The PDK used here is ASAP7 with modified .lib files: the timing, capacitance and power values were changed, while the .lef, .gds and wire RC files are unchanged. All results below are for the modified .lib, and differ from what the original PDK gives.

==> src/rtl/ompss_lock_arbiter.sv <==
// ompss_lock_arbiter
// -----------------------------------------------------------------------------
// Mutual-exclusion lock table shared by the FPGA accelerators. The block sits
// in the OmpSs Manager as hardware resource 0x15. Accelerators send LOCK and
// UNLOCK commands. A LOCK is answered with an OK or REJECT acknowledgement. An
// UNLOCK is not answered. Commands are served one at a time, in the order in
// which they are accepted.
//
// Ports
//   clk, rstn          clock; asynchronous active-low reset
//   cmd_in_*           command stream: tdata[7:0] code, tdata[15:8] lock ID,
//                      tid = issuing accelerator
//   ack_out_*          acknowledgement stream: tdata[7:0] ack code,
//                      tdata[15:8] lock ID, tdest = requester, tid = 0x15
//   locks_held         number of locks currently owned
//   err                sticky protocol-error flag, cleared only by reset
// -----------------------------------------------------------------------------
module ompss_lock_arbiter #(
  parameter int NUM_LOCKS = 16,
  parameter int ACC_BITS  = 4
) (
  input  logic                clk,
  input  logic                rstn,
  input  logic [63:0]         cmd_in_tdata,
  input  logic [ACC_BITS-1:0] cmd_in_tid,
  input  logic                cmd_in_tvalid,
  output logic                cmd_in_tready,
  output logic [63:0]         ack_out_tdata,
  output logic [ACC_BITS-1:0] ack_out_tdest,
  output logic [4:0]          ack_out_tid,
  output logic                ack_out_tvalid,
  input  logic                ack_out_tready,
  output logic [8:0]          locks_held,
  output logic                err
);

  localparam int         IDX_W       = (NUM_LOCKS > 1) ? $clog2(NUM_LOCKS) : 1;
  localparam logic [8:0] NUM_LOCKS_W = 9'(NUM_LOCKS);
  localparam logic [7:0] CODE_LOCK   = 8'h04;
  localparam logic [7:0] CODE_UNLOCK = 8'h06;

  typedef enum logic [1:0] {IDLE, EXEC, RESP} state_t;

  state_t                state_reg;
  logic                  tready_reg;
  logic                  ack_valid_reg;
  logic [63:0]           ack_data_reg;
  logic [ACC_BITS-1:0]   ack_dest_reg;
  logic [8:0]            locks_reg;
  logic                  err_reg;
  logic [7:0]            code_reg;
  logic [7:0]            id_reg;
  logic [ACC_BITS-1:0]   tid_reg;

  logic [NUM_LOCKS-1:0]  valid_vec;
  logic [ACC_BITS-1:0]   owner_arr [NUM_LOCKS];
  logic [IDX_W-1:0]      idx;
  logic                  in_range;
  logic                  entry_valid;
  logic                  owner_match;
  logic                  is_lock;
  logic                  is_unlock;
  logic                  grant;
  logic                  release_ok;
  logic                  proto_err;

  // Only the code and lock-ID bytes of a command carry meaning.
  logic unused_tdata_bits;
  assign unused_tdata_bits = ^cmd_in_tdata[63:16];

  // The full 8-bit ID is range-checked. It is never truncated to the index
  // width, so an ID such as 0x10 cannot alias entry 0 when NUM_LOCKS is 16.
  assign idx         = id_reg[IDX_W-1:0];
  assign in_range    = {1'b0, id_reg} < NUM_LOCKS_W;
  assign entry_valid = in_range && valid_vec[idx];
  assign owner_match = owner_arr[idx] == tid_reg;
  assign is_lock     = code_reg == CODE_LOCK;
  assign is_unlock   = code_reg == CODE_UNLOCK;

  assign grant      = (state_reg == EXEC) && is_lock && in_range && !entry_valid;
  assign release_ok = (state_reg == EXEC) && is_unlock && entry_valid && owner_match;
  assign proto_err  = (state_reg == EXEC) &&
                      ((is_lock && !in_range) ||
                       (is_unlock && !release_ok) ||
                       (!is_lock && !is_unlock));

  // Lock table entries. Each entry is its own register slice so that reset
  // can clear the whole table in one cycle.
  genvar gi;
  generate
    for (gi = 0; gi < NUM_LOCKS; gi++) begin : g_entry
      logic                valid_reg;
      logic [ACC_BITS-1:0] owner_reg;

      always_ff @(posedge clk or negedge rstn) begin
        if (!rstn) begin
          valid_reg <= 1'b0;
          owner_reg <= '0;
        end else if (grant && (idx == IDX_W'(gi))) begin
          valid_reg <= 1'b1;
          owner_reg <= tid_reg;
        end else if (release_ok && (idx == IDX_W'(gi))) begin
          valid_reg <= 1'b0;
        end
      end

      assign valid_vec[gi] = valid_reg;
      assign owner_arr[gi] = owner_reg;
    end
  endgenerate

  // Control FSM. cmd_in_tready is registered. It rises on the first edge
  // after reset, and again on every edge that returns the FSM to IDLE.
  always_ff @(posedge clk or negedge rstn) begin
    if (!rstn) begin
      state_reg     <= IDLE;
      tready_reg    <= 1'b0;
      ack_valid_reg <= 1'b0;
      ack_data_reg  <= '0;
      ack_dest_reg  <= '0;
      locks_reg     <= '0;
      err_reg       <= 1'b0;
      code_reg      <= '0;
      id_reg        <= '0;
      tid_reg       <= '0;
    end else begin
      case (state_reg)
        IDLE: begin
          if (tready_reg && cmd_in_tvalid) begin
            code_reg   <= cmd_in_tdata[7:0];
            id_reg     <= cmd_in_tdata[15:8];
            tid_reg    <= cmd_in_tid;
            tready_reg <= 1'b0;
            state_reg  <= EXEC;
          end else begin
            tready_reg <= 1'b1;
          end
        end

        EXEC: begin
          if (proto_err) begin
            err_reg <= 1'b1;
          end
          if (is_lock) begin
            // Ack code 0x01 = OK, 0x00 = REJECT (held or out of range).
            ack_valid_reg <= 1'b1;
            ack_data_reg  <= {48'h0, id_reg, 7'h0, grant};
            ack_dest_reg  <= tid_reg;
            state_reg     <= RESP;
            if (grant) begin
              locks_reg <= locks_reg + 9'd1;
            end
          end else begin
            tready_reg <= 1'b1;
            state_reg  <= IDLE;
            if (release_ok) begin
              locks_reg <= locks_reg - 9'd1;
            end
          end
        end

        RESP: begin
          if (ack_out_tready) begin
            ack_valid_reg <= 1'b0;
            tready_reg    <= 1'b1;
            state_reg     <= IDLE;
          end
        end

        default: begin
          state_reg <= IDLE;
        end
      endcase
    end
  end

  assign cmd_in_tready  = tready_reg;
  assign ack_out_tvalid = ack_valid_reg;
  assign ack_out_tdata  = ack_data_reg;
  assign ack_out_tdest  = ack_dest_reg;
  assign ack_out_tid    = 5'h15;
  assign locks_held     = locks_reg;
  assign err            = err_reg;

endmodule

==> config.mk <==
export PLATFORM = asap7
export DESIGN_NAME = ompss_lock_arbiter
export DESIGN_NICKNAME = d
export VERILOG_FILES = /design/src/rtl/ompss_lock_arbiter.sv
export SDC_FILE = /design/constraint.sdc
export NUM_CORES = 1
export LEC_CHECK = 0
export ABC_CLOCK_PERIOD_IN_PS = 680
export CAP_MARGIN = 25
export CORE_ASPECT_RATIO = 0.8
export CORE_UTILIZATION = 60
export CORNER = WC
export CTS_CLUSTER_SIZE = 8
export DETAILED_ROUTE_END_ITERATION = 10
export DONT_BUFFER_PORTS = 1
export GPL_TIMING_DRIVEN = 0
export PLACE_DENSITY_LB_ADDON = 0.2
export SLEW_MARGIN = 20
export SYNTH_ARGS = -nofsm -noshare
export SYNTH_HDL_FRONTEND = slang
export SYNTH_SLANG_ARGS = --single-unit
export WC_NLDM_LIB_FILES = /design/modified/asap7sc7p5t_AO_RVT_SS_nldm_211120.lib /design/modified/asap7sc7p5t_INVBUF_RVT_SS_nldm_220122.lib /design/modified/asap7sc7p5t_OA_RVT_SS_nldm_211120.lib /design/modified/asap7sc7p5t_SIMPLE_RVT_SS_nldm_211120.lib /design/modified/asap7sc7p5t_SEQ_RVT_SS_nldm_220123.lib
==> constraint.sdc <==
# times in ps, capacitances in fF
create_clock -name clk -period 680 [get_ports clk]
set_clock_uncertainty 5 [all_clocks]
set_input_delay 34 -clock clk [delete_from_list [all_inputs] [get_ports clk]]
set_output_delay 34 -clock clk [all_outputs]
set_load 1 [all_outputs]
==> asap7_excerpts/config.mk <==
# Excerpt of asap7/config.mk
# A value set with ?= is a default, which the design's own settings replace.
export DONT_USE_CELLS          = *x1p*_ASAP7* *xp*_ASAP7*
export DONT_USE_CELLS          += SDF* ICG*
export IO_PLACER_H             ?= M4
export IO_PLACER_V             ?= M5
export MIN_ROUTING_LAYER       ?= M2
export MIN_CLK_ROUTING_LAYER   ?= M4
export MAX_ROUTING_LAYER       ?= M7
==> asap7_excerpts/tech.lef <==
# Excerpt of asap7/lef/asap7_tech_1x_201209.lef
LAYER M2
  TYPE ROUTING ;
  DIRECTION HORIZONTAL ;
  WIDTH 0.018 ;
  PITCH 0.045 0.036 ;
END M2
LAYER M3
  TYPE ROUTING ;
  DIRECTION VERTICAL ;
  PITCH 0.036 ;
  WIDTH 0.018 ;
END M3
LAYER M4
  TYPE ROUTING ;
  DIRECTION HORIZONTAL ;
  PITCH 0.048 ;
  WIDTH 0.024 ;
END M4
LAYER M5
  TYPE ROUTING ;
  DIRECTION VERTICAL ;
  PITCH 0.048 ;
  WIDTH 0.024 ;
END M5
LAYER M6
  TYPE ROUTING ;
  DIRECTION HORIZONTAL ;
  PITCH 0.064 ;
  WIDTH 0.032 ;
END M6
LAYER M7
  TYPE ROUTING ;
  DIRECTION VERTICAL ;
  PITCH 0.064 ;
  WIDTH 0.032 ;
  TYPE ROUTING ;
  DIRECTION VERTICAL ;
END M7
# Excerpt of asap7/lef/asap7sc7p5t_28_R_1x_220121a.lef
SITE asap7sc7p5t
  CLASS CORE ;
  SIZE 0.054 BY 0.270 ;
END asap7sc7p5t
==> asap7_excerpts/setRC.tcl <==
# Excerpt of asap7/setRC.tcl
# kohm/um and fF/um, for estimates until the routed wires are extracted.
set_layer_rc -layer M2 -resistance 4.62311E-02 -capacitance 1.84542E-01
set_layer_rc -layer M3 -resistance 3.63251E-02 -capacitance 1.53955E-01
set_layer_rc -layer M4 -resistance 2.03083E-02 -capacitance 1.89434E-01
set_layer_rc -layer M5 -resistance 1.93005E-02 -capacitance 1.71593E-01
set_layer_rc -layer M6 -resistance 1.18619E-02 -capacitance 1.76146E-01
set_layer_rc -layer M7 -resistance 1.25311E-02 -capacitance 1.47030E-01
set_wire_rc -signal -resistance 3.23151E-02 -capacitance 1.73323E-01
set_wire_rc -clock -resistance 5.13971E-02 -capacitance 1.44549E-01
==> asap7_excerpts/modified/cells.lib <==
/* modified .lib: these are not the original PDK's values */
/* Excerpt of the modified library that the flow read. It holds, for a selection of cell families,
   the type with the most total area after synthesis (run 1). Some cells of the worst setup path
   after synthesis (run 1) are included. Delay tables are given for some arcs of that path, cut to
   the rows and columns near its slews and loads. Where several tables fit an arc's edges, the
   slowest sets its delay; tables that set no delay on this path are left out. Further tables are
   examples, with their first few index points only. All files have the units and conditions of the
   first. Other cells, attributes and tables are omitted. */
/* /design/modified/asap7sc7p5t_AO_RVT_SS_nldm_211120.lib (modified) */
library (asap7sc7p5t_AO_RVT_SS_nldm_211120) {
  delay_model : table_lookup;
  capacitive_load_unit (1,ff);
  leakage_power_unit : "1pW";
  time_unit : "1ps";
  voltage_unit : "1V";
  nom_voltage : 0.63;
  lu_table_template (delay_template_7x7_x1) {
    variable_1 : input_net_transition;
    variable_2 : total_output_net_capacitance;
  }
  power_lut_template (power_template_7x7_x1) {
    variable_1 : input_transition_time;
    variable_2 : total_output_net_capacitance;
  }
  cell (AO22x1_ASAP7_75t_R) {
    area : 0.13122;
    pin (Y) {
      direction : output;
      function : "(A1 * A2) + (B1 * B2)";
      timing () {
        related_pin : "B1";
        timing_sense : positive_unate;
        timing_type : combinational;
        when : "(!A1 * A2 * B2)";
        cell_fall (delay_template_7x7_x1) {
          index_1 ("10, 20");
          index_2 ("0.72, 1.44");
          values ( \
            "32.0429, 36.2371", \
            "34.4106, 38.6211" \
          );
        }
      }
    }
    pin (A1) {
      direction : input;
      capacitance : 0.392579;
    }
    pin (A2) {
      direction : input;
      capacitance : 0.430167;
    }
    pin (B1) {
      direction : input;
      capacitance : 0.417885;
    }
    pin (B2) {
      direction : input;
      capacitance : 0.446781;
    }
  }
  cell (AOI21x1_ASAP7_75t_R) {
    area : 0.11664;
    leakage_power () {
      value : 4051.64;
    }
    pin (Y) {
      direction : output;
      function : "(!A1 * !B) + (!A2 * !B)";
      internal_power () {
        related_pin : "B";
        when : "(!A1 * !A2)";
        rise_power (power_template_7x7_x1) {
          index_1 ("5, 10");
          index_2 ("0.36, 0.72");
          values ( \
            "0.154502, 0.156394", \
            "0.151839, 0.152843" \
          );
        }
      }
    }
    pin (A1) {
      direction : input;
      capacitance : 1.16328;
    }
    pin (A2) {
      direction : input;
      capacitance : 1.00045;
    }
    pin (B) {
      direction : input;
      capacitance : 1.20498;
    }
  }
}
/* /design/modified/asap7sc7p5t_INVBUF_RVT_SS_nldm_220122.lib (modified) */
library (asap7sc7p5t_INVBUF_RVT_SS_nldm_211120) {
  lu_table_template (delay_template_7x7_x1) {
    variable_1 : input_net_transition;
    variable_2 : total_output_net_capacitance;
  }
  power_lut_template (power_template_7x7_x1) {
    variable_1 : input_transition_time;
    variable_2 : total_output_net_capacitance;
  }
  cell (BUFx2_ASAP7_75t_R) {
    area : 0.0729;
    leakage_power () {
      value : 3338.04;
    }
    pin (Y) {
      direction : output;
      function : "A";
      timing () {
        related_pin : "A";
        timing_sense : positive_unate;
        timing_type : combinational;
        cell_fall (delay_template_7x7_x1) {
          index_1 ("20, 40");
          index_2 ("5.76, 11.52, 23.04");
          values ( \
            "45.5072, 60.0092, 88.1342", \
            "52.5143, 66.8659, 94.9252" \
          );
        }
      }
      internal_power () {
        related_pin : "A";
        rise_power (power_template_7x7_x1) {
          index_1 ("5, 10, 20");
          index_2 ("1.44, 2.88");
          values ( \
            "0.0739444, 0.0773123", \
            "0.0729221, 0.0761773", \
            "0.070673, 0.0734314" \
          );
        }
      }
    }
    pin (A) {
      direction : input;
      capacitance : 0.46598;
    }
  }
  cell (INVx1_ASAP7_75t_R) {
    area : 0.04374;
    leakage_power () {
      value : 940.52;
    }
    pin (Y) {
      direction : output;
      function : "!A";
      timing () {
        related_pin : "A";
        timing_sense : negative_unate;
        timing_type : combinational;
        cell_fall (delay_template_7x7_x1) {
          index_1 ("20, 40, 80, 160");
          index_2 ("0.72, 1.44");
          values ( \
            "16.5184, 21.4064", \
            "22.274, 29.1815", \
            "30.0385, 39.9961", \
            "40.6487, 54.3986" \
          );
        }
      }
    }
    pin (A) {
      direction : input;
      capacitance : 0.590341;
    }
  }
}
/* /design/modified/asap7sc7p5t_OA_RVT_SS_nldm_211120.lib (modified) */
library (asap7sc7p5t_OA_RVT_SS_nldm_211120) {
  lu_table_template (delay_template_7x7_x1) {
    variable_1 : input_net_transition;
    variable_2 : total_output_net_capacitance;
  }
  cell (OA211x2_ASAP7_75t_R) {
    area : 0.11664;
    leakage_power () {
      value : 3232.4;
    }
    pin (Y) {
      direction : output;
      function : "(A1 * B * C) + (A2 * B * C)";
      timing () {
        related_pin : "A1";
        timing_sense : positive_unate;
        timing_type : combinational;
        cell_rise (delay_template_7x7_x1) {
          index_1 ("5, 10, 20");
          index_2 ("1.44, 2.88");
          values ( \
            "40.8606, 47.9071", \
            "42.3591, 49.3883", \
            "45.5573, 52.607" \
          );
        }
      }
    }
    pin (A1) {
      direction : input;
      capacitance : 0.452518;
    }
    pin (A2) {
      direction : input;
      capacitance : 0.481403;
    }
    pin (B) {
      direction : input;
      capacitance : 0.364942;
    }
    pin (C) {
      direction : input;
      capacitance : 0.375156;
    }
  }
}
/* /design/modified/asap7sc7p5t_SIMPLE_RVT_SS_nldm_211120.lib (modified) */
library (asap7sc7p5t_SIMPLE_RVT_SS_nldm_211120) {
  lu_table_template (delay_template_7x7_x1) {
    variable_1 : input_net_transition;
    variable_2 : total_output_net_capacitance;
  }
  cell (AND3x1_ASAP7_75t_R) {
    area : 0.08748;
    leakage_power () {
      value : 1522.88;
    }
    pin (Y) {
      direction : output;
      function : "(A * B * C)";
    }
    pin (A) {
      direction : input;
      capacitance : 0.587075;
    }
    pin (B) {
      direction : input;
      capacitance : 0.546912;
    }
    pin (C) {
      direction : input;
      capacitance : 0.546067;
    }
  }
  cell (AND4x1_ASAP7_75t_R) {
    area : 0.10206;
    pin (Y) {
      direction : output;
      function : "(A * B * C * D)";
      timing () {
        related_pin : "D";
        timing_sense : positive_unate;
        timing_type : combinational;
        cell_rise (delay_template_7x7_x1) {
          index_1 ("5, 10, 20, 40");
          index_2 ("0.72, 1.44, 2.88, 5.76");
          values ( \
            "40.354, 46.4134, 56.6488, 74.8438", \
            "41.4089, 47.4551, 57.6937, 75.8899", \
            "43.1781, 49.2402, 59.4554, 77.6541", \
            "46.3055, 52.3358, 62.52, 80.7212" \
          );
        }
      }
    }
    pin (A) {
      direction : input;
      capacitance : 0.591775;
    }
    pin (B) {
      direction : input;
      capacitance : 0.546707;
    }
    pin (C) {
      direction : input;
      capacitance : 0.542821;
    }
    pin (D) {
      direction : input;
      capacitance : 0.563335;
    }
  }
  cell (FAx1_ASAP7_75t_R) {
    area : 0.20412;
    leakage_power () {
      value : 4512.29;
    }
    pin (CON) {
      direction : output;
      function : "(!A * !B) + (!A * !CI) + (!B * !CI)";
      timing () {
        related_pin : "CI";
        timing_sense : negative_unate;
        timing_type : combinational;
        when : "(!A * B)";
        cell_rise (delay_template_7x7_x1) {
          index_1 ("40, 80");
          index_2 ("0.72, 1.44, 2.88, 5.76");
          values ( \
            "38.9222, 48.4913, 67.7139, 105.217", \
            "49.9791, 61.3451, 80.3628, 118.223" \
          );
        }
      }
    }
    pin (SN) {
      direction : output;
      function : "(A * B * !CI) + (A * !B * CI) + (!A * B * CI) + (!A * !B * !CI)";
    }
    pin (A) {
      direction : input;
      capacitance : 1.61416;
    }
    pin (B) {
      direction : input;
      capacitance : 1.76618;
    }
    pin (CI) {
      direction : input;
      capacitance : 1.34026;
    }
  }
  cell (NAND2x1_ASAP7_75t_R) {
    area : 0.08748;
    leakage_power () {
      value : 1703.23;
    }
    pin (Y) {
      direction : output;
      function : "(!A) + (!B)";
      timing () {
        related_pin : "B";
        timing_sense : negative_unate;
        timing_type : combinational;
        cell_fall (delay_template_7x7_x1) {
          index_1 ("40, 80");
          index_2 ("1.44, 2.88, 5.76");
          values ( \
            "28.3255, 38.2398, 54.4146", \
            "36.8361, 50.5454, 70.8192" \
          );
        }
      }
    }
    pin (A) {
      direction : input;
      capacitance : 0.897152;
    }
    pin (B) {
      direction : input;
      capacitance : 0.896711;
    }
  }
  cell (NOR2x1_ASAP7_75t_R) {
    area : 0.08748;
    leakage_power () {
      value : 2245.2;
    }
    pin (Y) {
      direction : output;
      function : "(!A * !B)";
      timing () {
        related_pin : "A";
        timing_sense : negative_unate;
        timing_type : combinational;
        cell_rise (delay_template_7x7_x1) {
          index_1 ("5, 10, 20");
          index_2 ("0.72, 1.44, 2.88");
          values ( \
            "12.9686, 17.2932, 25.848", \
            "14.4864, 18.8431, 27.433", \
            "17.114, 21.5033, 30.1455" \
          );
        }
      }
    }
    pin (A) {
      direction : input;
      capacitance : 0.770968;
    }
    pin (B) {
      direction : input;
      capacitance : 0.783636;
    }
  }
  cell (OR4x1_ASAP7_75t_R) {
    area : 0.10206;
    leakage_power () {
      value : 1115.59;
    }
    pin (Y) {
      direction : output;
      function : "(A) + (B) + (C) + (D)";
      timing () {
        related_pin : "A";
        timing_sense : positive_unate;
        timing_type : combinational;
        cell_rise (delay_template_7x7_x1) {
          index_1 ("5, 10, 20");
          index_2 ("0.72, 1.44");
          values ( \
            "19.3332, 24.2272", \
            "21.2126, 26.1075", \
            "24.7586, 29.6637" \
          );
        }
      }
    }
    pin (A) {
      direction : input;
      capacitance : 0.565068;
    }
    pin (B) {
      direction : input;
      capacitance : 0.520078;
    }
    pin (C) {
      direction : input;
      capacitance : 0.51597;
    }
    pin (D) {
      direction : input;
      capacitance : 0.535445;
    }
  }
  cell (TIEHIx1_ASAP7_75t_R) {
    area : 0.04374;
    leakage_power () {
      value : 2.05391;
    }
    pin (H) {
      direction : output;
      function : "1";
    }
  }
  cell (XNOR2x1_ASAP7_75t_R) {
    area : 0.17496;
    leakage_power () {
      value : 7378.46;
    }
    pin (Y) {
      direction : output;
      function : "(A * B) + (!A * !B)";
    }
    pin (A) {
      direction : input;
      capacitance : 1.44882;
    }
    pin (B) {
      direction : input;
      capacitance : 1.458;
    }
  }
  cell (XNOR2x2_ASAP7_75t_R) {
    area : 0.16038;
    pin (Y) {
      direction : output;
      function : "(A * B) + (!A * !B)";
      timing () {
        related_pin : "B";
        timing_sense : negative_unate;
        timing_type : combinational;
        when : "!A";
        cell_rise (delay_template_7x7_x1) {
          index_1 ("10, 20");
          index_2 ("1.44, 2.88, 5.76");
          values ( \
            "48.2004, 53.9616, 64.5466", \
            "51.459, 57.2113, 67.8215" \
          );
        }
      }
    }
    pin (A) {
      direction : input;
      capacitance : 0.938279;
    }
    pin (B) {
      direction : input;
      capacitance : 0.893143;
    }
  }
}
/* /design/modified/asap7sc7p5t_SEQ_RVT_SS_nldm_220123.lib (modified) */
library (asap7sc7p5t_SEQ_RVT_SS_nldm_220123) {
  lu_table_template (delay_template_7x7) {
    variable_1 : input_net_transition;
    variable_2 : total_output_net_capacitance;
  }
  power_lut_template (passive_power_template_7x1) {
    variable_1 : input_transition_time;
  }
  cell (DFFASRHQNx1_ASAP7_75t_R) {
    area : 0.37908;
    leakage_power () {
      value : 7287.99;
    }
    pin (QN) {
      direction : output;
      function : "IQN";
      timing () {
        related_pin : "CLK";
        timing_sense : non_unate;
        timing_type : rising_edge;
        cell_rise (delay_template_7x7) {
          index_1 ("5, 10");
          index_2 ("0.72, 1.44");
          values ( \
            "65.6077, 72.6815", \
            "67.2102, 74.2968" \
          );
        }
      }
    }
    pin (CLK) {
      direction : input;
      capacitance : 0.338506;
      internal_power () {
        when : "(!D * !RESETN * !SETN * !QN)";
        rise_power (passive_power_template_7x1) {
          index_1 ("5, 10");
          values ( \
            "0.15071, 0.149594" \
          );
        }
      }
    }
    pin (D) {
      direction : input;
      capacitance : 0.411693;
    }
    pin (RESETN) {
      direction : input;
      capacitance : 0.54914;
    }
    pin (SETN) {
      direction : input;
      capacitance : 0.8006;
    }
    ff (IQN,IQNN) {
      clear : "!SETN";
      clocked_on : "CLK";
      next_state : "!D";
      preset : "!RESETN";
    }
  }
}
# results with the modified .lib
**After elaboration in Yosys (flattened, before gate mapping)**

Cells that the tools add are included.

- Add/sub/neg operators: 2
- Magnitude comparators: 3
- Equal/unequal tests: 25
- Mux-type cells: 51
- Bitwise operators: 1
- Reductions and logical operators: 79

Operator list:

| operator | number |
|---|---|
| $logic_and A1 B1 Y1 | 44 |
| $mux W1 | 38 |
| $reduce_bool A2 Y1 | 18 |
| $eq A4 B4 Y1 const B | 8 |
| $mux W9 | 3 |
| $bmux W4 S4 | 1 |
| $eq A4 B3 Y1 const B | 4 |
| $eq A8 B3 Y1 const B | 2 |
| $add A9 B1 Y9 const B | 1 |
| $reduce_and A3 Y1 | 3 |
| $sub A9 B1 Y9 const B | 1 |
| $eq A4 B2 Y1 const B | 2 |
| $lt A8 B5 Y1 const B | 1 |
| $mux W4 | 2 |
| $ne A2 B2 Y1 const B | 4 |
| $reduce_and A2 Y1 | 4 |
| $mux W2 | 3 |
| $pmux W2 S3 | 1 |
| $ge A5 B5 Y1 const B | 1 |
| $logic_not A1 Y1 | 5 |
| $lt A4 B5 Y1 const B | 1 |
| $not A4 Y5 | 1 |
| $bmux W1 S4 | 1 |
| $eq A4 B1 Y1 const B | 1 |
| 10 further kinds | 11 |

- Flip-flop bits (word level): 127
- Bits of input ports: 72
- Output and inout bits: 85
- Logic and storage cells: 203

**Logic depth before layout (Yosys ltp)**

Gate-level depths: netlist (run 1).

- Depth after elaboration: 12
- Depth in mapped cells: 12
- Mapped depth without buffers: 10

**Least setup slack after synthesis (run 1)**

OpenSTA, ideal clock, no wires.

- Path type: register to register
- Start point: register code_reg[7]
- End point: register locks_reg[5] (netlist: locks_held[5])
- Setup time: 30.0 ps
- Arrival time: 605.5 ps
- Required time: 645.0 ps
- Path slack: 39.5 ps
- Cell stages (with the launch flop): 12
- Path buffers: 1
- Clock period less this slack: 640.5 ps
- Cell sequence: DFFASRHQNx1 > AND4x1 > AND4x1 > NAND2x1 > BUFx2 > FAx1 > INVx1 > FAx1 > AND4x1 > INVx1 > AO22x1 > XNOR2x2

- Longest elaborated chain between the ends: 6
- Elaborated cells between the ends (all ways): 12
- Classes of those cells: eq/ne (3); mux (1); reduce/logical (8)

Ends and longest elaborated chain:

| element | RTL line | RTL |
|---|---|---|
| from (decl) | 51 | `logic [7:0] code_reg;` |
| from (signal assigned) | 130 | `code_reg <= cmd_in_tdata[7:0];` |
| $eq A8 B3 Y1, on equally long branches | 77, 78 |  |
| $logic_and A1 B1 Y1, on equally long branches (3 in a row) | 80, 81 |  |
| $ne A2 B1 Y1 (no source line) or $reduce_bool A2 Y1 (tied branches) | n/a |  |
| $reduce_and A3 Y1 (no source line) | n/a |  |
| to (signal assigned) | 151 | `locks_reg <= locks_reg + 9'd1;` |
| to (signal assigned) | 157 | `locks_reg <= locks_reg - 9'd1;` |
| to (decl) | 49 | `logic [8:0] locks_reg;` |

Several ways; a longest one is shown, not always the timed one.
A chain may end at the register's enable or synchronous reset.

**Worst setup path after layout (run 1)**

- Start point: register id_reg[0]
- End point: register locks_reg[0] (netlist: locks_held[0])

- Longest elaborated chain between the ends: 8
- Elaborated cells between the ends (all ways): 17
- Classes of those cells: order compare (1); eq/ne (2); mux (5); bitwise (1); reduce/logical (8)

Ends and longest elaborated chain:

| element | RTL line | RTL |
|---|---|---|
| from (decl) | 52 | `logic [7:0] id_reg;` |
| from (signal assigned) | 131 | `id_reg <= cmd_in_tdata[15:8];` |
| $not A4 Y5 (implied by the code) | 76 | `assign owner_match = owner_arr[idx] == tid_reg;` |
| $bmux W4 S4 | 76 |  |
| $mux W4 (implied by the code) (2 in a row) | 76 |  |
| $eq A4 B4 Y1 | 76 |  |
| $logic_and A1 B1 Y1 | 81 | `assign release_ok = (state_reg == EXEC) && is_unlock && entry_valid && owner_match;` |
| $reduce_bool A2 Y1 (no source line) | n/a |  |
| $reduce_and A3 Y1 (no source line) * | n/a |  |

Every way passes the cells marked *; elsewhere a longest branch is shown, timed or not. The select of a mux whose other input is x is not followed.

**Cells and area after synthesis (run 1), for the excerpt's cell types**

Instances and area:

| cell | number | area (µm²) |
|---|---|---|
| DFFASRHQNx1 | 127 | 48.143 |
| AOI21x1 | 73 | 8.515 |
| BUFx2 | 106 | 7.727 |
| NAND2x1 | 84 | 7.348 |
| AND3x1 | 83 | 7.261 |
| INVx1 | 75 | 3.280 |
| OA211x2 | 25 | 2.916 |
| NOR2x1 | 30 | 2.624 |
| OR4x1 | 16 | 1.633 |
| AND4x1 | 11 | 1.123 |
| XNOR2x1 | 6 | 1.050 |
| FAx1 | 2 | 0.408 |
| XNOR2x2 | 1 | 0.160 |
| AO22x1 | 1 | 0.131 |
| TIEHIx1 | 1 | 0.044 |
| types not in the excerpt (25) | 147 | 16.854 |
| all cells | 788 | 109.219 |

**Worst setup path after synthesis (run 1), arc by arc**

OpenSTA, ideal clock, no wires.

- Path type: register to register
- Launch clock arrival: 0.0 ps

Arc by arc:

| cell | timing arc | transitions | input transition (ps) | fanout | output load (fF) | cell delay (ps) | output arrival (ps) |
|---|---|---|---|---|---|---|---|
| DFFASRHQNx1 | CLK to QN | rise to rise | 0.0 | 2 | 1.31 | 69.8 | 69.8 |
| AND4x1 | D to Y | rise to rise | 34.4 | 1 | 0.56 | 44.1 | 113.9 |
| AND4x1 | D to Y | rise to rise | 19.5 | 5 | 3.52 | 63.4 | 177.4 |
| NAND2x1 | B to Y | rise to fall | 56.8 | 3 | 1.45 | 32.0 | 209.3 |
| BUFx2 | A to Y | fall to fall | 36.0 | 11 | 8.46 | 57.9 | 267.2 |
| FAx1 | CI to CON | fall to rise | 48.7 | 5 | 2.74 | 68.6 | 335.8 |
| INVx1 | A to Y | rise to fall | 112.1 | 1 | 1.34 | 44.2 | 380.0 |
| FAx1 | CI to CON | fall to rise | 48.1 | 5 | 3.20 | 74.4 | 454.4 |
| AND4x1 | C to Y | rise to rise | 124.6 | 1 | 0.59 | 57.0 | 511.4 |
| INVx1 | A to Y | rise to fall | 21.9 | 1 | 0.41 | 14.9 | 526.3 |
| AO22x1 | B1 to Y | fall to fall | 13.3 | 1 | 0.80 | 33.3 | 559.6 |
| XNOR2x2 | B to Y | fall to rise | 15.6 | 1 | 0.41 | 45.9 | 605.5 |

- Arrival time: 605.5 ps
- Required time: 645.0 ps
- Path slack: 39.5 ps

# results with the modified .lib
==> impl_metrics.csv, run 1 <==
group,metric,value,unit
floorplanning,ios,157,
power,p_seq_share,25.5,%
clocking,numCtsBuffers,17,
sta,setup_viol,0,
min_path,hp-class,"input port to async pin",
synthesis,syn-instance-count,788,
synthesis,yosysTopAreaCell,"DFFASRHQNx1",
drt,drt_first_pass_iters,4,
power,p_int,221,uW
power,clkPwrFrac,28.1,%
synthesis,synth-warning-count,1,
synthesis,synth_top_area_share,44.1,%
synthesis,synth_ff_type,"DFFASRHQNx1",
worst_setup_path,critPathLaunchType,"register",
synthesis,synth.area.top_cells,"DFFASRHQNx1 (44%), AOI21x1 (7.8%), BUFx2 (7.1%)",
power,cellLeakagePower,2620,nW
floorplanning,die_h,14.1,um
finish,final-instance-count-excl-fill,1183,
worst_setup_path,arrival,739,ps
drt,drt_iter0_drc,254,
power,ir_worst_vdd,1640,uV
drt,detail-route-antenna-nets,0,
sta,rsz0062_at_grt,"false",
clocking,root_buffer,"BUFx4",
finish,nNetsFinal,1158,
sta,setup_tns,0,ps
floorplanning,die_x,17.1,um
finish,fillerInstances,909,
sta,hold_ws,-5.61,ps
sta,max_slew_margin,29.6,%
floorplanning,initial_core_util,61.2,%
finish,diodes,0,
finish,drive_above_1_share,28.5,%
placed_design,dpl.cell_count,1061,
flow_run,drv_cap,0,
power,power.net_switching,200,uW
clocking,clk_path_buf_depth,2,
floorplanning,rows,44,
power,comb_power_share,46.3,%
sta,period_needed,659,ps
worst_setup_path,crit_required,760,ps
finish,syn_to_final_growth,20.7,%
status,outcome,"finished, violations left",
clocking,cts_tree,"built",
drt,via_per_inst,7.09,
synthesis,synth_cell_type_count,40,
synthesis,yosysSeqAreaShare,44.1,%
drt,wl_per_cell,2.11,um
clocking,cts.clk_slew.worst_paths,21,ps
synthesis,ys_ff_latch,127,
worst_setup_path,worst-path-max-fanout,10,
finish,largest_reg_flops,64,
grt,grt.total_usage,13.2,%
status,violations,"negative hold slack",
sta,tightest_slew,225,ps
drt,dr_total_vias,8393,
clocking,cts_sinks,127,
synthesis,syn_avg_cell_area,0.139,um2
floorplanning,core,178,um2
placed_design,place_congestion,0.580,
sta,hold_violations,4,
grt,grt_max_degree,128,
grt,gr-total-overflow,0,
clocking,clock_latency,119,ps
sta,fin_crit_sh,96.9,%
worst_setup_path,worstSetupEndpointType,"register",
synthesis,synth_area,109,um2
drt,drt-total-wl,2500,um
grt,grt_pass1_vias,7722,
placed_design,port_buffers,0,
synthesis,async_flop_share,100,%
sta,slew_viol_final,0,
placed_design,dpl.hpwl,1710,um
grt,grt_pass1_wl,3960,um
floorplanning,dieArea,240,um2
clocking,cts_htree_levels,4,
power,p_per_area,3220,nW/um2
drt,drc,0,
power,swShare,47.2,%
worst_setup_path,critPathKind,"register to register",
sta,fmax,1520,MHz
worst_setup_path,rr_worst_depth,10,
[timing repair]
| item | 4_1_cts | 5_1_grt |
|---|---|---|
| hold buffers | 89 | 0 |
| endpoints found under the hold margin | 151 | 0 |
| pin swaps | 2 | 1 |
| endpoints found under the setup margin | 3 | 3 |
| setup buffers | 3 | 0 |
[metrics by stage]
stage | util (%) | power (mW) | worst slack [ps] | area (um2) | hold slack [ps]
floorplan | - | 0.259 | 39.5 | 117 | 4.42
global placement | 67.2 | 0.286 | -19.6 | 120 | 6.92
detailed placement | 67.2 | 0.288 | -38.5 | 120 | 7.39
CTS | 73.9 | 0.419 | 16.5 | 132 | 3.43
global route | 73.9 | 0.441 | 5.59 | 132 | 1.89
finish | 73.9 | 0.424 | 20.8 | 132 | -5.61
[cell type report]
| class | count | area [um2] | share of cell area (%) |
|---|---|---|---|
| clock buffer | 23 | 4.49 | 3.41 |
| clock inverter | 7 | 0.452 | 0.343 |
| tap | 88 | 2.57 | 1.95 |
| tie | 187 | 8.18 | 6.21 |
| multi-input combinational | 459 | 47.2 | 35.8 |
| buffer | 121 | 10.2 | 7.78 |
| sequential | 127 | 48.1 | 36.5 |
| inverter | 79 | 3.56 | 2.70 |
| timing repair buffer | 92 | 6.95 | 5.28 |
[power by group through the flow]
stage | sequential (mW) | clock (mW) | combinational (mW)
3_3_place_gp | 0.109 | 0 | 0.177
5_1_grt | 0.109 | 0.126 | 0.206
3_5_place_dp | 0.109 | 0 | 0.179
2_1_floorplan | 0.107 | 0 | 0.151
4_1_cts | 0.108 | 0.119 | 0.192
6_report | 0.108 | 0.119 | 0.197
[synth_stat cells (10+ instances only)]
master,number
INVx1,75
OA21x2,12
AO32x1,18
OA211x2,25
OAI21x1,10
AO21x1,35
DFFASRHQNx1,127
AND4x1,11
NOR2x1,30
AND3x1,83
OR3x1,18
AOI21x1,73
NAND2x1,84
BUFx2,106
OR4x1,16
[kinds of logic after synthesis]
logic type      share of synthesized area (%)
simple gates                             22.3
buf+inv                                  12.6
compound gates                           19.3
flops                                    44.1
xor+xnor                                 1.25
fa+ha+maj                               0.374
other cells                            0.0801
[critical path, cell delays in order, from the launching register on]
cell	delay (ps)
DFFASRHQNx1	111
INVx2	54
BUFx3	57
AND2x2	41
AO33x2	55
OR4x1	60
AND3x1	24
OR5x1	75
BUFx6f	37
NAND2x1	50
XNOR2x1	50
[layer usage]
layer  vias up  routed length (um)  global-route usage [%]
M3         809                1220                    26.0
M6           0                   0                       0
M4         109                 381                    3.48
M1        3014                   -                       -
M2        4461                 815                    31.9
M7           -                   0                       0
M5           0                  78                    3.46
[cell usage in the layout, fill, tap and decap left out, types with 3 or more instances in the layout]
cell type	instances
NAND2x1	84
BUFx10	16
BUFx8	3
BUFx4f	3
DFFASRHQNx1	127
INVx1	75
AND2x2	9
AO33x2	6
INVx2	7
OAI21x1	10
BUFx6f	10
OR4x1	16
AND3x1	83
NOR2x1	30
AOI21x1	73
NAND3x1	3
AO21x1	35
AND4x1	11
XNOR2x1	6
BUFx3	5
OA21x2	12
TIELOx1	57
TIEHIx1	130
AO32x1	18
INVx3	3
OR3x1	18
BUFx2	193
AND3x4	4
BUFx12f	4
OA211x2	25
[worst paths after layout]
| check | slack [ps] | end | from |
|---|---|---|---|
| min | -6 | locks_held[4]$_DFFE_PN0P_ | rstn |
| max reg2reg | 21 | locks_held[0]$_DFFE_PN0P_ | id_reg[0]$_DFFE_PN0P_ |
| min in group clk | 15 | id_reg[5]$_DFFE_PN0P_ | cmd_in_tdata[13] |
| max in group asynchronous | 597 | g_entry[0].owner_reg[2]$_DFFE_PN0P_ | rstn |
| min reg2reg | 66 | g_entry[3].owner_reg[2]$_DFFE_PN0P_ | g_entry[3].owner_reg[2]$_DFFE_PN0P_ |
| max | 21 | locks_held[0]$_DFFE_PN0P_ | id_reg[0]$_DFFE_PN0P_ |
No activity file was read; power rests on OpenSTA's default activity.
==> inputs of run 2 (changes only) <==
--- a/config.mk
+++ b/config.mk
@@ -5,7 +5,7 @@
 export SDC_FILE = /design/constraint.sdc
 export NUM_CORES = 1
 export LEC_CHECK = 0
-export ABC_CLOCK_PERIOD_IN_PS = 680
+export ABC_CLOCK_PERIOD_IN_PS = 852
 export CAP_MARGIN = 25
 export CORE_ASPECT_RATIO = 0.8
 export CORE_UTILIZATION = 60
==> constraint.sdc (replaced) <==
# times in ps, capacitances in fF
create_clock -name clk -period 852 [get_ports clk]
set_clock_uncertainty 5 [all_clocks]
set_input_delay 42.6 -clock clk [delete_from_list [all_inputs] [get_ports clk]]
set_output_delay 42.6 -clock clk [all_outputs]
set_load 1 [all_outputs]
# results with the modified .lib
==> run 2 against run 1 <==
Compared with the run above: the run still ends with negative hold slack unresolved; combinational power fell by 21%; final cell count down 0.42%; sequential power decreased by 20%; flip-flop and latch count unchanged; global-route usage shrank 0.15 points; clock-buffer cell count did not move; clock power down 20%; via count shrank 0.17%; core utilization shrank 0.24 points.
==> impl_metrics.csv, run 2 (synthesis gave the netlist of run 1 again) <==
group,metric,value,unit
sta,fin_crit_sh,86.2,%
worst_setup_path,worstSetupEndpointType,"register",
worst_setup_path,worst-path-max-fanout,11,
sta,max_slew_margin,16.7,%
drt,wl_m4,378,um
finish,design_area,131,um2
placed_design,post_dp_cell_area,120,um2
worst_setup_path,critPathKind,"register to register",
worst_setup_path,crit_required,937,ps
sta,tightest_slew,266,ps
clocking,cts_htree_levels,4,
floorplanning,initial_core_util,61.2,%
clocking,cts.clk_slew.worst_paths,21,ps
clocking,cts_sinks,127,
drt,m2_length,816,um
finish,nNetsFinal,1153,
grt,grt_pass1_wl,3920,um
drt,drt_first_pass_iters,4,
drt,detail-route-antenna-nets,0,
grt,gr-total-overflow,0,
drt,dr_total_vias,8379,
sta,hold_violations,4,
grt,grt_pass1_vias,7664,
placed_design,port_buffers,0,
grt,grt_max_degree,128,
floorplanning,die_x,17.1,um
finish,fillerInstances,898,
floorplanning,rows,44,
clocking,clock_latency,120,ps
finish,drive_above_1_share,28.2,%
floorplanning,dieArea,240,um2
sta,period_needed,735,ps
clocking,clk_path_buf_depth,2,
sta,fmax,1360,MHz
floorplanning,ios,157,
sta,hold_ws,-5.66,ps
flow_run,drv_cap,0,
worst_setup_path,cp_cell_sequence,"AND4x1, AND4x1, NAND2x1, BUFx2, FAx1, INVx1, FAx1, AND4x1, INVx1, AO22x1, XNOR2x2",
sta,setup_tns,0,ps
finish,largest_reg_flops,64,
worst_setup_path,arrival,820,ps
finish,mostFrequentLayoutCell,"BUFx2",
sta,rsz0062_at_grt,"false",
status,violations,"negative hold slack",
floorplanning,core,178,um2
clocking,numCtsBuffers,17,
finish,multi_input_comb_area,47.2,um2
power,p_per_area,2570,nW/um2
worst_setup_path,crit_top_cell,"AND4x1",
sta,slew_viol_final,0,
sta,setup_viol,0,
clocking,cts_tree,"built",
drt,drt-total-wl,2480,um
floorplanning,die_h,14.1,um
placed_design,place_congestion,0.580,
grt,grt.total_usage,13.1,%
clocking,root_buffer,"BUFx4",
drt,via_per_inst,7.11,
worst_setup_path,critPathLaunchType,"register",
finish,layout_common_cells,"BUFx2 (192), TIEHIx1 (130), DFFASRHQNx1 (127)",
finish,diodes,0,
status,outcome,"finished, violations left",
drt,drc,0,
drt,wl_per_cell,2.11,um
power,cellLeakagePower,2610,nW
drt,route.m3.wl,1210,um
finish,regArea,48.1,um2
power,ir_worst_vdd,1370,uV
finish,fin_util,73.7,%
worst_setup_path,max_stage_delay,89,ps
power,total_power,337,uW
worst_setup_path,slowest_stage,"FAx1",
min_path,hp-class,"input port to async pin",
finish,syn_to_final_growth,20.3,%
placed_design,dpl.hpwl,1710,um
drt,drt_iter0_drc,257,
-- run 2: path summary, 6_finish.rpt --
check	start	depth (start not counted)	endpoint	slack, ps
setup / recovery	code_reg[5]$_DFFE_PN0P_	11	locks_held[5]$_DFFE_PN0P_	117
hold / removal	rstn	3	locks_held[4]$_DFFE_PN0P_	-6
setup reg to reg	code_reg[5]$_DFFE_PN0P_	11	locks_held[5]$_DFFE_PN0P_	117
hold reg to reg	g_entry[3].owner_reg[2]$_DFFE_PN0P_	1	g_entry[3].owner_reg[2]$_DFFE_PN0P_	66
max in group asynchronous	rstn	3	g_entry[2].owner_reg[3]$_DFFE_PN0P_	748
min in group clk	cmd_in_tvalid	3	state_reg[0]$_DFFE_PN0P_	6
-- run 2: area by class of cell --
class	count	share of cell area [%]
sequential	127	36.6
tie	187	6.23
clock inverter	7	0.344
tap	88	1.95
inverter	79	2.71
buffer	121	7.79
multi-input combinational	459	35.9
clock buffer	23	3.42
timing repair buffer	87	4.98
-- run 2: per-stage QoR --
| stage | worst slack [ps] | std cells |
|---|---|---|
| 4_1_cts | 127 | 1178 |
| 3_3_place_gp | 152 | 1061 |
| 6_report | 117 | 1178 |
| 2_1_floorplan | 211 | 973 |
| 3_5_place_dp | 133 | 1061 |
| 5_1_grt | 97.5 | 1178 |
-- run 2: what timing repair did --
| item | in CTS | in global routing |
|---|---|---|
| setup buffers | 0 | 0 |
| endpoints found under the hold margin | 150 | 0 |
| hold buffers | 87 | 0 |
-- run 2: power by group --
part	switching [mW]	internal, mW
clock	0.0472	0.0475
combinational	0.102	0.0523
sequential	0.00981	0.0762
total	0.159	0.176
-- run 2: critical path, delay by kind of cell (launching register included) --
| kind | cells | cell delay (ps) |
|---|---|---|
| AO/OA/AOI/OAI | 1 | 34 |
| adder cells (fa/ha/maj) | 2 | 172 |
| XOR/XNOR | 1 | 47 |
| AND/OR/NAND/NOR | 4 | 228 |
| buffers and inverters | 3 | 134 |
| flip-flops | 1 | 81 |
-- run 2: per-layer routing --
metal	share of wire [%]	GRT usage, %	vias to the layer above
M3	49	25.5	778
M6	0	0	0
M5	3.2	3.47	0
M7	0	0	-
M2	33	31.6	4492
M4	15	3.58	105
M1	-	-	3004
